$ cat config.mk
export PLATFORM = ihp-sg13g2
export DESIGN_NAME = ifu_flat
export DESIGN_NICKNAME = d
export VERILOG_FILES = /design/src/rtl/ifu_pkg.sv /design/src/rtl/ifu_if.sv /design/src/rtl/ifu_buf.sv /design/src/rtl/ifu.sv /design/src/flat_wrapper.sv
export SDC_FILE = /design/constraint.sdc
export NUM_CORES = 1
export LEC_CHECK = 0
export ABC_CLOCK_PERIOD_IN_PS = 4100
export BUFFER_PORTS_ARGS = -buffer_cell sg13g2_buf_4
export CELL_PAD_IN_SITES_DETAIL_PLACEMENT = 0
export CELL_PAD_IN_SITES_GLOBAL_PLACEMENT = 1
export CORE_UTILIZATION = 23
export CTS_BUF_LIST = sg13g2_buf_16
export CTS_CLUSTER_SIZE = 8
export DETAILED_ROUTE_END_ITERATION = 16
export GPL_TIMING_DRIVEN = 1
export MAX_ROUTING_LAYER = Metal4
export PLACE_DENSITY = 0.54
export SLEW_MARGIN = 20
export SYNTH_ARGS = -nofsm -noshare
export SYNTH_HDL_FRONTEND = slang
export SYNTH_SLANG_ARGS = --single-unit
export TNS_END_PERCENT = 5
$ cat constraint.sdc
create_clock -name clk -period 4.1 [get_ports clk]
set_clock_uncertainty 0.05 [all_clocks]
set_input_delay 0.82 -clock clk [delete_from_list [all_inputs] [get_ports clk]]
set_output_delay 0.82 -clock clk [all_outputs]
set_load 0.02 [all_outputs]
$ cat src/rtl/ifu_pkg.sv
// rtl/ifu_pkg.sv - shared widths, reset PC and pointer sizing for the fetch unit
package ifu_pkg;
    localparam int XLEN = 32;
    localparam int INST_BYTES = 4;
    localparam logic [XLEN-1:0] DEFAULT_RESET_PC = 32'h0000_0000;

    // One extra bit beyond the slot index so full and empty are distinguishable
    function automatic int ptr_w(input int depth);
        return $clog2(depth) + 1;
    endfunction
endpackage

$ cat src/rtl/ifu_if.sv
// rtl/ifu_if.sv - redirect, instruction-memory and decode-side signals of the fetch unit
interface ifu_if;
    import ifu_pkg::*;

    logic            take;
    logic [XLEN-1:0] dest;
    logic            imem_req;
    logic [XLEN-1:0] imem_addr;
    logic            imem_gnt;
    logic            imem_rvalid;
    logic [XLEN-1:0] imem_rdata;
    logic            inst_valid;
    logic [XLEN-1:0] inst;
    logic [XLEN-1:0] inst_pc;
    logic            inst_ready;

    modport master (
        input  take, dest, imem_gnt, imem_rvalid, imem_rdata, inst_ready,
        output imem_req, imem_addr, inst_valid, inst, inst_pc
    );

    modport slave (
        output take, dest, imem_gnt, imem_rvalid, imem_rdata, inst_ready,
        input  imem_req, imem_addr, inst_valid, inst, inst_pc
    );
endinterface

$ cat src/rtl/ifu_buf.sv
// rtl/ifu_buf.sv - instruction slot ring: PC captured at grant, word at response, popped in order
module ifu_buf
    import ifu_pkg::*;
#(
    parameter int DEPTH = 2,
    localparam int PW = ptr_w(DEPTH),
    localparam int IW = PW - 1
) (
    input  logic            clk,
    input  logic            rst,
    input  logic            alloc_i,
    input  logic [XLEN-1:0] alloc_pc_i,
    input  logic            fill_i,
    input  logic            fill_wr_i,
    input  logic [XLEN-1:0] fill_data_i,
    input  logic            pop_i,
    input  logic            flush_i,
    output logic [PW-1:0]   occ_o,
    output logic [PW-1:0]   pend_o,
    output logic            valid_o,
    output logic [XLEN-1:0] head_inst_o,
    output logic [XLEN-1:0] head_pc_o
);
    logic [PW-1:0]   alloc_q, fill_q, rd_q;
    logic [XLEN-1:0] pc_q   [DEPTH];
    logic [XLEN-1:0] inst_q [DEPTH];

    assign occ_o       = alloc_q - rd_q;
    assign pend_o      = alloc_q - fill_q;
    assign valid_o     = (fill_q != rd_q);
    assign head_inst_o = inst_q[rd_q[IW-1:0]];
    assign head_pc_o   = pc_q[rd_q[IW-1:0]];

    always_ff @(posedge clk or posedge rst) begin
        if (rst) begin
            alloc_q <= '0;
            fill_q  <= '0;
            rd_q    <= '0;
            for (int i = 0; i < DEPTH; i++) begin
                pc_q[i]   <= '0;
                inst_q[i] <= '0;
            end
        end else if (flush_i) begin
            // rd is kept: a pop in the flush cycle is squashed by decode
            alloc_q <= rd_q;
            fill_q  <= rd_q;
        end else begin
            if (alloc_i) begin
                pc_q[alloc_q[IW-1:0]] <= alloc_pc_i;
                alloc_q <= alloc_q + 1'b1;
            end
            if (fill_i) begin
                if (fill_wr_i) begin
                    inst_q[fill_q[IW-1:0]] <= fill_data_i;
                end
                fill_q <= fill_q + 1'b1;
            end
            if (pop_i) begin
                rd_q <= rd_q + 1'b1;
            end
        end
    end
endmodule

$ cat src/rtl/ifu.sv
// rtl/ifu.sv - fetch unit top: PC, fetch credit, wrong-path drop counter; IFU_BYPASS_EN adds a response bypass
module ifu
    import ifu_pkg::*;
#(
    parameter logic [XLEN-1:0] RESET_PC  = DEFAULT_RESET_PC,
    parameter int              BUF_DEPTH = 2
) (
    input  logic clk,
    input  logic rst,
    ifu_if.master bus
);
    localparam int PW = ptr_w(BUF_DEPTH);
    localparam logic [PW:0] DEPTH_C = (PW+1)'(BUF_DEPTH);

    logic [XLEN-1:0] pc_q, pc_d;
    logic [PW-1:0]   drop_q, drop_d;
    logic [PW-1:0]   occ, pend;
    logic [PW:0]     credit_used;
    logic            grant, keep, pop, bypass_hit, buf_valid, fill_wr;
    logic [XLEN-1:0] head_inst, head_pc;

    // Slots already owned plus responses still to be discarded bound new requests
    assign credit_used   = {1'b0, occ} + {1'b0, drop_q};
    assign bus.imem_req  = !rst && !bus.take && (credit_used < DEPTH_C);
    assign bus.imem_addr = pc_q;

    assign grant = bus.imem_req & bus.imem_gnt;
    assign keep  = bus.imem_rvalid & (drop_q == '0) & !bus.take;

`ifdef IFU_BYPASS_EN
    assign bypass_hit = keep & !buf_valid;
`else
    assign bypass_hit = 1'b0;
`endif

    // On a bypass the head slot is the one being filled, so its stored PC is correct
    assign bus.inst_valid = buf_valid | bypass_hit;
    assign bus.inst       = bypass_hit ? bus.imem_rdata : head_inst;
    assign bus.inst_pc    = head_pc;

    assign pop     = bus.inst_valid & bus.inst_ready & !bus.take;
    assign fill_wr = !(bypass_hit & pop);

    ifu_buf #(.DEPTH(BUF_DEPTH)) u_buf (
        .clk         (clk),
        .rst         (rst),
        .alloc_i     (grant),
        .alloc_pc_i  (pc_q),
        .fill_i      (keep),
        .fill_wr_i   (fill_wr),
        .fill_data_i (bus.imem_rdata),
        .pop_i       (pop),
        .flush_i     (bus.take),
        .occ_o       (occ),
        .pend_o      (pend),
        .valid_o     (buf_valid),
        .head_inst_o (head_inst),
        .head_pc_o   (head_pc)
    );

    always_comb begin
        pc_d   = pc_q;
        drop_d = drop_q;
        if (bus.take) begin
            pc_d = bus.dest;
            // Everything still in flight becomes wrong-path; a word arriving now is consumed here
            drop_d = drop_q + pend - {{(PW-1){1'b0}}, bus.imem_rvalid};
        end else begin
            if (grant) begin
                pc_d = pc_q + XLEN'(INST_BYTES);
            end
            if (bus.imem_rvalid && drop_q != '0) begin
                drop_d = drop_q - 1'b1;
            end
        end
    end

    always_ff @(posedge clk or posedge rst) begin
        if (rst) begin
            pc_q   <= RESET_PC;
            drop_q <= '0;
        end else begin
            pc_q   <= pc_d;
            drop_q <= drop_d;
        end
    end
endmodule

$ cat src/flat_wrapper.sv
// flat-port wrapper written by rule: the top's interface ports become plain ports
module ifu_flat import ifu_pkg::*;
#(
    parameter logic [XLEN-1:0] RESET_PC  = DEFAULT_RESET_PC,
    parameter int              BUF_DEPTH = 2
)
  (clk, rst, bus_take, bus_dest, bus_imem_gnt, bus_imem_rvalid, bus_imem_rdata, bus_inst_ready, bus_imem_req, bus_imem_addr, bus_inst_valid, bus_inst, bus_inst_pc);
  ifu_if bus_i ();
  input  logic clk;
  input  logic rst;
  input wire logic [$bits(bus_i.take)-1:0] bus_take;
  input wire logic [$bits(bus_i.dest)-1:0] bus_dest;
  input wire logic [$bits(bus_i.imem_gnt)-1:0] bus_imem_gnt;
  input wire logic [$bits(bus_i.imem_rvalid)-1:0] bus_imem_rvalid;
  input wire logic [$bits(bus_i.imem_rdata)-1:0] bus_imem_rdata;
  input wire logic [$bits(bus_i.inst_ready)-1:0] bus_inst_ready;
  output wire logic [$bits(bus_i.imem_req)-1:0] bus_imem_req;
  output wire logic [$bits(bus_i.imem_addr)-1:0] bus_imem_addr;
  output wire logic [$bits(bus_i.inst_valid)-1:0] bus_inst_valid;
  output wire logic [$bits(bus_i.inst)-1:0] bus_inst;
  output wire logic [$bits(bus_i.inst_pc)-1:0] bus_inst_pc;
  assign bus_i.take = bus_take;
  assign bus_i.dest = bus_dest;
  assign bus_i.imem_gnt = bus_imem_gnt;
  assign bus_i.imem_rvalid = bus_imem_rvalid;
  assign bus_i.imem_rdata = bus_imem_rdata;
  assign bus_i.inst_ready = bus_inst_ready;
  assign bus_imem_req = bus_i.imem_req;
  assign bus_imem_addr = bus_i.imem_addr;
  assign bus_inst_valid = bus_i.inst_valid;
  assign bus_inst = bus_i.inst;
  assign bus_inst_pc = bus_i.inst_pc;
  ifu #(.RESET_PC(RESET_PC), .BUF_DEPTH(BUF_DEPTH)) u_core (.clk(clk), .rst(rst), .bus(bus_i));
endmodule
==> impl_results.md, run 1 <==
* Status: complete, but fails checks
* Violated checks: fanout limit
* Dpl cell area at 0.0169 mm2
* Number of synthesized register bits at 168
* Vias at 5,454
* IO Port Bufs at 167
* Core area at 0.0625 mm2
* P_leak at 2870 nW
* Initial Util at 0.232
* Worst Path Max Fanout at 8
* TritonCTS Sinks at 168
* Crit-path leading delay family: buffers and inverters
* Post-layout minimum cycle time at 2630 ps
* Fin Setup TNS at 0 ps
* Worst r2r src: u_core.bus.imem_addr[3]
* Via/cell ratio at 6.15
* Setup violations, final at 0
* Layout cell share with drive strength beyond 1 at 0.262
* Worst Hold Class: flip-flop to flip-flop
* Tapcells at 0
* Grt total ovfl at 0
* Row count at 66
* Die area at 0.0818 mm2
* Skew-Pair Late Insertion Delay at 290 ps
* First-pass GRT wire length at 48,100 um
* Worst slew pin tran at 405 ps
* Drt wl/cell at 36.9 um
* Initial antenna violation count at 0
* Design Area, Final at 0.0192 mm2
* Commonest cells after routing, fill and taps aside: mux2_1 (193), dfrbpq_1 (168), buf_4 (167)
* Routability-driven placement congestion ratio at 0.629
* CP max stage cell: buf_1
* Setup Crit Path Kind: flip-flop to output port
* Area grow syn2layout at 32.3%
* Vias in the first global route at 6,326
* Cell area after synthesis at 0.0145 mm2
* Ys Warns at 1
* Seq/Total Area, Yosys at 0.568
* GRT Resource Usage Total at 0.0727
* Period utilisation layout at 0.641
* H-tree Lvls at 5
* CP Capture Point: bus_inst[4]
* CP Launch Type: flip-flop
* Clk slew on worst S/H paths at 20 ps
* Crit path depth at 6
* Total CTS buffers at 49
* Max Fclk at 0.381 GHz
* Worst slack at placement at 1580 ps
* Filler cell count at 4,019
* # resized after CTS at 0
* Crit path launch: u_core.u_buf.rd_q[0]
* Detailed Route Iter0 Violations at 189
* Area of the multi-input gates at 0.00563 mm2
* Buf+Inv Stages, Crit Path at 5
* Pwr Total at 7.83 mW
* Die Height at 286 um
* HP Start: u_core.u_buf.pc_q[29]
* Die width at 286 um
* CTS tree: done
* Nets at 951
* Slew margin rel. at 0.838
* Hold_buf cts at 0
* Worst endpoint required time at 3230 ps
* Main flop type after synthesis: dfrbpq_1
* Syn Area/Cell at 22.7 um2
* Maximum clock insertion buffer count at 3
* Largest net degree at the start of global routing at 17
* PwrDens at 408 mW/mm2
* Yosys cell types at 34
* Post-layout util at 0.307
* Setup ws final at 1470 ps
* Register Area at 0.00823 mm2
* Root Buffer: buf_16
* Reg2Reg Capture Point: u_core.bus.imem_addr[31]
* Crit path capture type: output port
* Slew Limit Fails at 0
* Synthesized Nets at 709
* Max-Cap Viols at 0
* Drt drc at 0
* WP data arrival at 1760 ps
* Routed WL at 32,700 um
* Max-fanout violation count at 1
* Crit path cell chain: buf_1, buf_1, buf_1, buf_1, mux2_1, buf_4
* Routed Antenna Nets at 0
* Commonest non-fill, non-tap cell in the layout: mux2_1
* Hold Vio Cnt, Final at 0
* DP HPWL at 25,300 um
* I/O pin count at 168
* RSZ-0062 raised after global routing: false
* First-pass iteration count of the detailed router at 4
* Post-Synthesis Cells at 639
* R2R cell count at 7
* Most used cell, CP: buf_1
* Ant diodes at 0
* R2R setup slack at 2050 ps
* Worst VDD drop at 4.59 mV
* # Post-CTS Setup Buffers at 0
* Crit-path max cell delay at 260 ps
==> state kept, by name, indices dropped and copies added (netlist names) <==
name	cells
u_core.u_buf.inst_q	64
u_core.u_buf.pc_q	64
u_core.bus.imem_addr	32
u_core.drop_q	2
u_core.u_buf.alloc_q	2
u_core.u_buf.fill_q	2
u_core.u_buf.rd_q	2
==> kinds of logic (layout without fill, tap and decap cells) <==
logic type                after synthesis  in the layout  share of synthesized area
and+or+nand+nor                       122            122                     0.0769
AOI/OAI and AO/OA                      65             65                     0.0447
muxes                                 193            193                      0.242
buffers and inverters                  66            314                     0.0435
DFF                                   168            168                      0.568
xor gates and xnor gates               25             25                     0.0251
==> worst min path at each step <==
stage,to,slack [ps],cells after the start
after CTS,u_core.u_buf.pc_q[29],230,2
after global routing,u_core.u_buf.pc_q[5],250,2
after detailed placement,u_core.u_buf.pc_q[29],230,2
after global placement,u_core.u_buf.pc_q[29],220,2
after floorplan,u_core.u_buf.pc_q[26],210,2
final,u_core.u_buf.pc_q[29],230,2
==> metrics by stage <==
step / hold slack (ps) / instances
4_1_cts: 232 / 887
3_5_place_dp: 226 / 830
5_1_grt: 249 / 887
6_report: 230 / 887
3_3_place_gp: 223 / 830
2_1_floorplan: 213 / 639
==> report_power, final <==
| group | total [mW] | switching, mW | internal [mW] |
|---|---|---|---|
| clock network | 2.39 | 0.656 | 1.74 |
| registers | 3.39 | 0.264 | 3.12 |
| logic | 2.04 | 0.877 | 1.17 |
| total | 7.83 | 1.80 | 6.02 |
==> synthesized netlist by cell type, types with 2 or more instances <==
cell type / number / area (um2)
o21ai_1: 39 / 354
mux2_1: 193 / 3500
nor3_1: 4 / 36.3
and3_1: 2 / 25.4
nand2b_1: 3 / 27.2
nand3b_1: 2 / 25.4
nand4_1: 11 / 120
buf_8: 7 / 165
nor2_1: 13 / 94.3
dfrbpq_1: 168 / 8230
a221oi_1: 2 / 29.0
buf_4: 6 / 87.1
xnor2_1: 14 / 203
inv_1: 18 / 98.0
buf_1: 21 / 152
a21oi_1: 9 / 81.6
a21oi_2: 5 / 72.6
or2_1: 4 / 36.3
and2_2: 2 / 21.8
nor2b_1: 5 / 45.4
nand3_1: 20 / 181
or3_1: 2 / 25.4
and2_1: 4 / 36.3
nand2_1: 40 / 290
and3_2: 3 / 38.1
xor2_1: 11 / 160
a22oi_1: 9 / 97.6
nor4_2: 2 / 43.5
buf_2: 14 / 127
nor2_2: 2 / 21.8
==> final cells by class <==
type,instances,area share
Timing Repair Buffer,239,0.154
Inverter,18,0.00511
Clock buffer,49,0.116
Sequential cell,168,0.429
Clock inverter,8,0.00227
Multi-Input combinational cell,405,0.294
==> worst register-to-register path, stage by stage, from the launching register on <==
cell	delay [ps]
dfrbpq_1	290
nand3_1	330
or3_1	310
nor4_2	330
buf_1	270
nand3_1	140
xor2_1	120
o21ai_1	90
==> layer usage <==
layer / routed length (um) / track usage
Metal2: 15900 / 0.115
Metal3: 16800 / 0.0971
Metal4: 111 / 0
Metal5: 0 / -
Note: power is estimated with default switching activity, not from simulation.
==> inputs of run 2 (changes only) <==
- ABC_CLOCK_PERIOD_IN_PS: 4100 -> 2500
- PLACE_DENSITY: 0.54 -> 0.53
- clock period: 4.1 -> 2.5 ns (I/O delays scaled with it)
==> impl_results.md, run 2 (synthesized netlist as in run 1, its figures left out) <==
* Status: complete, but fails checks
* Violated checks: fanout limit
* Core area at 0.0625 mm2 (unchanged)
* Power share of the sequential group at 0.432 (about the same)
* Clk slew on worst S/H paths at 20 ps (about the same)
* Tapcells at 0 (unchanged)
* Post-layout minimum cycle time at 2220 ps
* Via/cell ratio at 6.11 (-0.56%)
* Sw frac at 0.230 (+0.000319)
* Die area at 0.0818 mm2 (unchanged)
* Vias at 5,466 (+0.22%)
* Setup Crit Path Kind: flip-flop to output port
* Worst endpoint required time at 1950 ps (-1280 ps)
* Grt total ovfl at 0 (unchanged)
* Drt wl/cell at 37.3 um (+0.94%)
* Row count at 66 (unchanged)
* # resized after CTS at 0 (unchanged)
* Vias in the first global route at 6,331 (+0.079%)
* Buf+Inv Stages, Crit Path at 4 (-1)
* Worst VDD drop at 5.90 mV (+28%)
* Total CTS buffers at 49 (unchanged)
* Period utilisation layout at 0.888
* CTS tree: done
* TritonCTS Sinks at 168 (unchanged)
* Setup violations, final at 0 (unchanged)
* Internal at 9.89 mW (+64%)
* CP max stage cell: buf_1
* Worst slew pin tran at 575 ps (+170 ps)
* Largest net degree at the start of global routing at 17 (unchanged)
* GRT Resource Usage Total at 0.0744 (+0.00166)
* Routed WL at 33,300 um (+1.7%)
* Crit-path max cell delay at 300 ps (+40 ps)
* Worst r2r src: u_core.bus.imem_addr[3]
* Die width at 286 um (unchanged)
* Worst Path Max Fanout at 8 (unchanged)
* Crit path launch: u_core.u_buf.rd_q[0]
* Initial antenna violation count at 0 (unchanged)
* Clk network pwr share at 0.308 (+0.002)
* Combinational share of power at 0.260 (about the same)
* I/O pin count at 168 (unchanged)
* Area grow syn2layout at 33.0%
* Routability-driven placement congestion ratio at 0.661 (+5.1%)
* Detailed Route Iter0 Violations at 137 (-28%)
* First-pass GRT wire length at 48,900 um (+1.7%)
* Slew margin rel. at 0.771 (-0.0678)
* # Post-CTS Setup Buffers at 0 (unchanged)
* Nets at 958 (+0.74%)
* Hold WS at 229 ps (-1.10 ps)
* PwrDens at 667 mW/mm2 (+63%)
* Max-Cap Viols at 0 (unchanged)
* Layout cell share with drive strength beyond 1 at 0.270 (+0.00802)
* Commonest cells after routing, fill and taps aside: mux2_1 (193), buf_4 (171), dfrbpq_1 (168)
* Design Area, Final at 0.0193 mm2 (+0.54%)
* IO Port Bufs at 167 (unchanged)
* Worst Hold Class: flip-flop to flip-flop
* Max Fclk at 0.450 GHz
* Max-fanout violation count at 1 (unchanged)
* Most used cell, CP: buf_1
* WP data arrival at 1670 ps (-90 ps)
* Net Switching at 2.96 mW (+64%)
* Fin Setup TNS at 0 ps (unchanged)
* Initial Util at 0.232 (unchanged)
* Die Height at 286 um (unchanged)
* Dpl cell area at 0.0170 mm2 (+0.61%)
* P_leak at 2870 nW (-0.21%)
* Slew Limit Fails at 0 (unchanged)
* Crit-path leading delay family: buffers and inverters
* DP HPWL at 25,700 um (+1.6%)
* H-tree Lvls at 5 (unchanged)
* First-pass iteration count of the detailed router at 4 (unchanged)
* Filler cell count at 4,016 (-0.075%)
* Drt drc at 0 (unchanged)
* Crit path cell chain: buf_1, buf_2, buf_1, mux2_1, buf_4
* Hold Vio Cnt, Final at 0 (unchanged)
* Root Buffer: buf_16
* Maximum clock insertion buffer count at 3 (unchanged)
* RSZ-0062 raised after global routing: false
* Commonest non-fill, non-tap cell in the layout: mux2_1
* Skew-Pair Late Insertion Delay at 290 ps (about the same)
* Ant diodes at 0 (unchanged)
* Hold_buf cts at 0 (unchanged)
* CP Launch Type: flip-flop
* Crit path capture type: output port
* HP Start: u_core.u_buf.pc_q[5]
* Routed Antenna Nets at 0 (unchanged)
-- run 2: cell types whose count changed in the layout (fill, tap and decap cells not counted) --
cell   before  now
buf_2       1    4
buf_4     167  171
inv_1      26   25
buf_8       0    1
inv_2       0    1
buf_1      71   70
-- run 2: layer usage --
| metal | wire, um | vias to the layer above | track usage |
|---|---|---|---|
| Metal4 | 55 | 0 | 0 |
| Metal5 | 0 | - | - |
| Metal2 | 16000 | 2558 | 0.117 |
| Metal3 | 17200 | 14 | 0.0998 |
| Metal1 | - | 2894 | - |
-- run 2: power by group through the flow --
| stage | clock network [mW] | logic [mW] | registers (mW) |
|---|---|---|---|
| after floorplan | 0 | 2.09 | 5.45 |
| after global placement | 0 | 3.43 | 5.58 |
| after detailed placement | 0 | 3.42 | 5.59 |
| after CTS | 4.01 | 3.44 | 5.57 |
| after global routing | 4.12 | 3.64 | 5.66 |
| final | 3.96 | 3.34 | 5.55 |
-- run 2: layout make-up --
class	count	area [um2]	area share
Sequential cell	168	8230	0.427
Multi-Input combinational cell	405	5630	0.292
Timing Repair Buffer	246	3050	0.158
Clock buffer	49	2220	0.115
Inverter	18	99.8	0.00518
Clock inverter	8	43.5	0.00226
-- run 2: stage by stage --
step / std cells / total power [mW] / worst slack [ps] / utilization
final: 894 / 12.9 / 280 / 0.308
after global routing: 894 / 13.4 / 115 / 0.308
after CTS: 894 / 13.0 / 192 / 0.308
after detailed placement: 837 / 9.01 / 511 / 0.272
after global placement: 837 / 9.01 / 528 / 0.272
after floorplan: 639 / 7.53 / 288 / -
-- run 2: worst paths after layout --
check,endpoint,slack [ps],depth (start not counted)
worst max register to register,u_core.bus.imem_addr[30],560,7
max in group asynchronous,u_core.u_buf.pc_q[1],1260,5
worst min-delay path,u_core.u_buf.pc_q[5],230,2
worst min register to register,u_core.u_buf.pc_q[5],230,2
worst max-delay path,bus_inst_pc[14],280,5
min in group asynchronous,u_core.u_buf.alloc_q[0],590,3
-- run 2: worst register-to-register path: cells and delay by family (launching register included) --
kind                   cells  stage delay, ps
flip-flops                 1             280
AO/OA/AOI/OAI              2             200
AND/OR/NAND/NOR            4            1040
buffers and inverters      1             250
==> inputs of run 3 (changes only) <==
- CORE_MARGIN: default -> 24
==> impl_results.md, run 3 (synthesized netlist as in run 1, its figures left out) <==
* Status: complete, but fails checks
* Violated checks: fanout limit
* Max-Cap Viols at 0 (unchanged)
* Row count at 65 (-1.5%)
* Clk slew on worst S/H paths at 20 ps (about the same)
* Routed length on Metal2 at 16,000 um (-0.47%)
* Layout Cells excl Fill at 901 (+0.78%)
* Design Area, Final at 0.0193 mm2 (+0.33%)
* Post-layout minimum cycle time at 2090 ps (-132 ps)
* Ant diodes at 0 (unchanged)
* Hold_buf cts at 0 (unchanged)
* # Post-CTS Setup Buffers at 0 (unchanged)
* First-pass GRT wire length at 49,600 um (+1.3%)
* Die Height at 299 um (+4.5%)
* GRT Resource Usage Total at 0.0691 (-0.00532)
* Routed wl Metal4 at 147 um (+170%)
* Crit path capture type: output port
* Largest net degree at the start of global routing at 17 (unchanged)
* Vias at 5,450 (-0.29%)
* Routability-driven placement congestion ratio at 0.672 (+1.6%)
* IO Port Bufs at 167 (unchanged)
* Commonest non-fill, non-tap cell in the layout: mux2_1
* I/O pin count at 168 (unchanged)
* CP Launch Type: flip-flop
* WP data arrival at 1540 ps (-130 ps)
* Slew Limit Fails at 0 (unchanged)
* Area grow syn2layout at 33.5%
* Placed cell count at 844 (+0.84%)
* Total CTS buffers at 49 (unchanged)
* Slew margin rel. at 0.796 (+0.0255)
* Layout cell share with drive strength beyond 1 at 0.273 (+0.00346)
* Initial antenna violation count at 0 (unchanged)
* Drt wl/cell at 37.8 um (+1.4%)
* Vias in the first global route at 6,371 (+0.63%)
* Setup violations, final at 0 (unchanged)
* PwrDens at 665 mW/mm2 (-0.26%)
* Routed wl Metal3 at 17,900 um (+4.1%)
* Root Buffer: buf_16
* Worst VDD drop at 5.82 mV (-1.3%)
* R2R setup slack at 680 ps (+120 ps)
* P_leak at 2810 nW (-2.0%)
* Hold Path Depth at 2 (unchanged)
* Setup Crit Path Kind: flip-flop to output port
* R2R cell count at 8 (+1)
* Core area at 0.0616 mm2 (-1.5%)
* Routed WL at 34,000 um (+2.2%)
* Via/cell ratio at 6.05 (-1.1%)
* # resized after CTS at 0 (unchanged)
* CP max stage cell: buf_1
* Die area at 0.0894 mm2 (+9.3%)
* Initial Util at 0.235 (+0.00357)
* CTS tree: done
* Commonest cells after routing, fill and taps aside: mux2_1 (193), buf_4 (169), dfrbpq_1 (168)
* Worst endpoint required time at 1950 ps (about the same)
* Skew-Pair Late Insertion Delay at 290 ps (about the same)
* Fin Setup TNS at 0 ps (unchanged)
* Grt total ovfl at 0 (unchanged)
* Period utilisation layout at 0.835 (-0.0528)
* Worst slew pin tran at 511 ps (-64.0 ps)
* Die width at 299 um (+4.5%)
* DP HPWL at 26,300 um (+2.4%)
* Worst Path Max Fanout at 8 (unchanged)
* Maximum clock insertion buffer count at 3 (unchanged)
* Detailed Route Iter0 Violations at 133 (-2.9%)
* Top sig layer: Metal4
* Drt drc at 0 (unchanged)
* Crit path cell chain: buf_1, buf_1, buf_1, mux2_1, buf_4
* RSZ-0062 raised after global routing: false
* Max-fanout violation count at 1 (unchanged)
* Crit-path max cell delay at 280 ps (-20 ps)
* Nets at 965 (+0.73%)
* TritonCTS Sinks at 168 (unchanged)
* Most used cell, CP: buf_1
* Routed Antenna Nets at 0 (unchanged)
* Filler cell count at 3,923 (-2.3%)
* H-tree Lvls at 5 (unchanged)
* Max Fclk at 0.479 GHz (+6.3%)
* Dpl cell area at 0.0171 mm2 (+0.37%)
* Worst Hold Class: flip-flop to flip-flop
* Hold Vio Cnt, Final at 0 (unchanged)
* First-pass iteration count of the detailed router at 4 (unchanged)
* Tapcells at 0 (unchanged)
## run 3: final timing paths
kind                                    startpoint                  endpoint
setup / recovery              u_core.u_buf.rd_q[0]           bus_inst_pc[13]
hold / removal               u_core.u_buf.pc_q[29]     u_core.u_buf.pc_q[29]
setup reg to reg           u_core.bus.imem_addr[4]  u_core.bus.imem_addr[31]
hold reg to reg              u_core.u_buf.pc_q[29]     u_core.u_buf.pc_q[29]
max in group asynchronous                      rst      u_core.u_buf.pc_q[4]
min in group asynchronous                      rst   u_core.bus.imem_addr[2]
## run 3: critical path, delay by kind of cell, from the launching register on
kind,cells,cell delay [ps]
flops,1,180
buf+inv,4,840
mux,1,220
## run 3: final cells by class
cell class / instances / area [um2] / area share
sequential: 168 / 8230 / 0.426
multi-input combinational: 405 / 5630 / 0.291
timing repair buffer: 253 / 3110 / 0.161
clock buffer: 49 / 2220 / 0.115
inverter: 18 / 99.8 / 0.00516
clock inverter: 8 / 43.5 / 0.00225
## run 3: metal layers
| layer | global-route usage | up-vias |
|---|---|---|
| Metal4 | 0 | 0 |
| Metal5 | - | - |
| Metal1 | - | 2897 |
| Metal2 | 0.106 | 2539 |
| Metal3 | 0.0942 | 14 |
## run 3: power by group
group          switching (mW)  internal [mW]  total, mW
sequential              0.414           5.12       5.54
combinational            1.45           1.93       3.38
clock                    1.10           2.85       3.95
## run 3: through the flow
step / hold WS [ps] / utilization / setup WS [ps] / power, mW
after floorplan: 213 / - / 288 / 7.53
after global placement: 226 / 0.277 / 488 / 9.05
after detailed placement: 227 / 0.277 / 499 / 9.03
after CTS: 233 / 0.314 / 316 / 13.0
after global routing: 246 / 0.314 / 234 / 13.4
final: 232 / 0.314 / 412 / 12.9
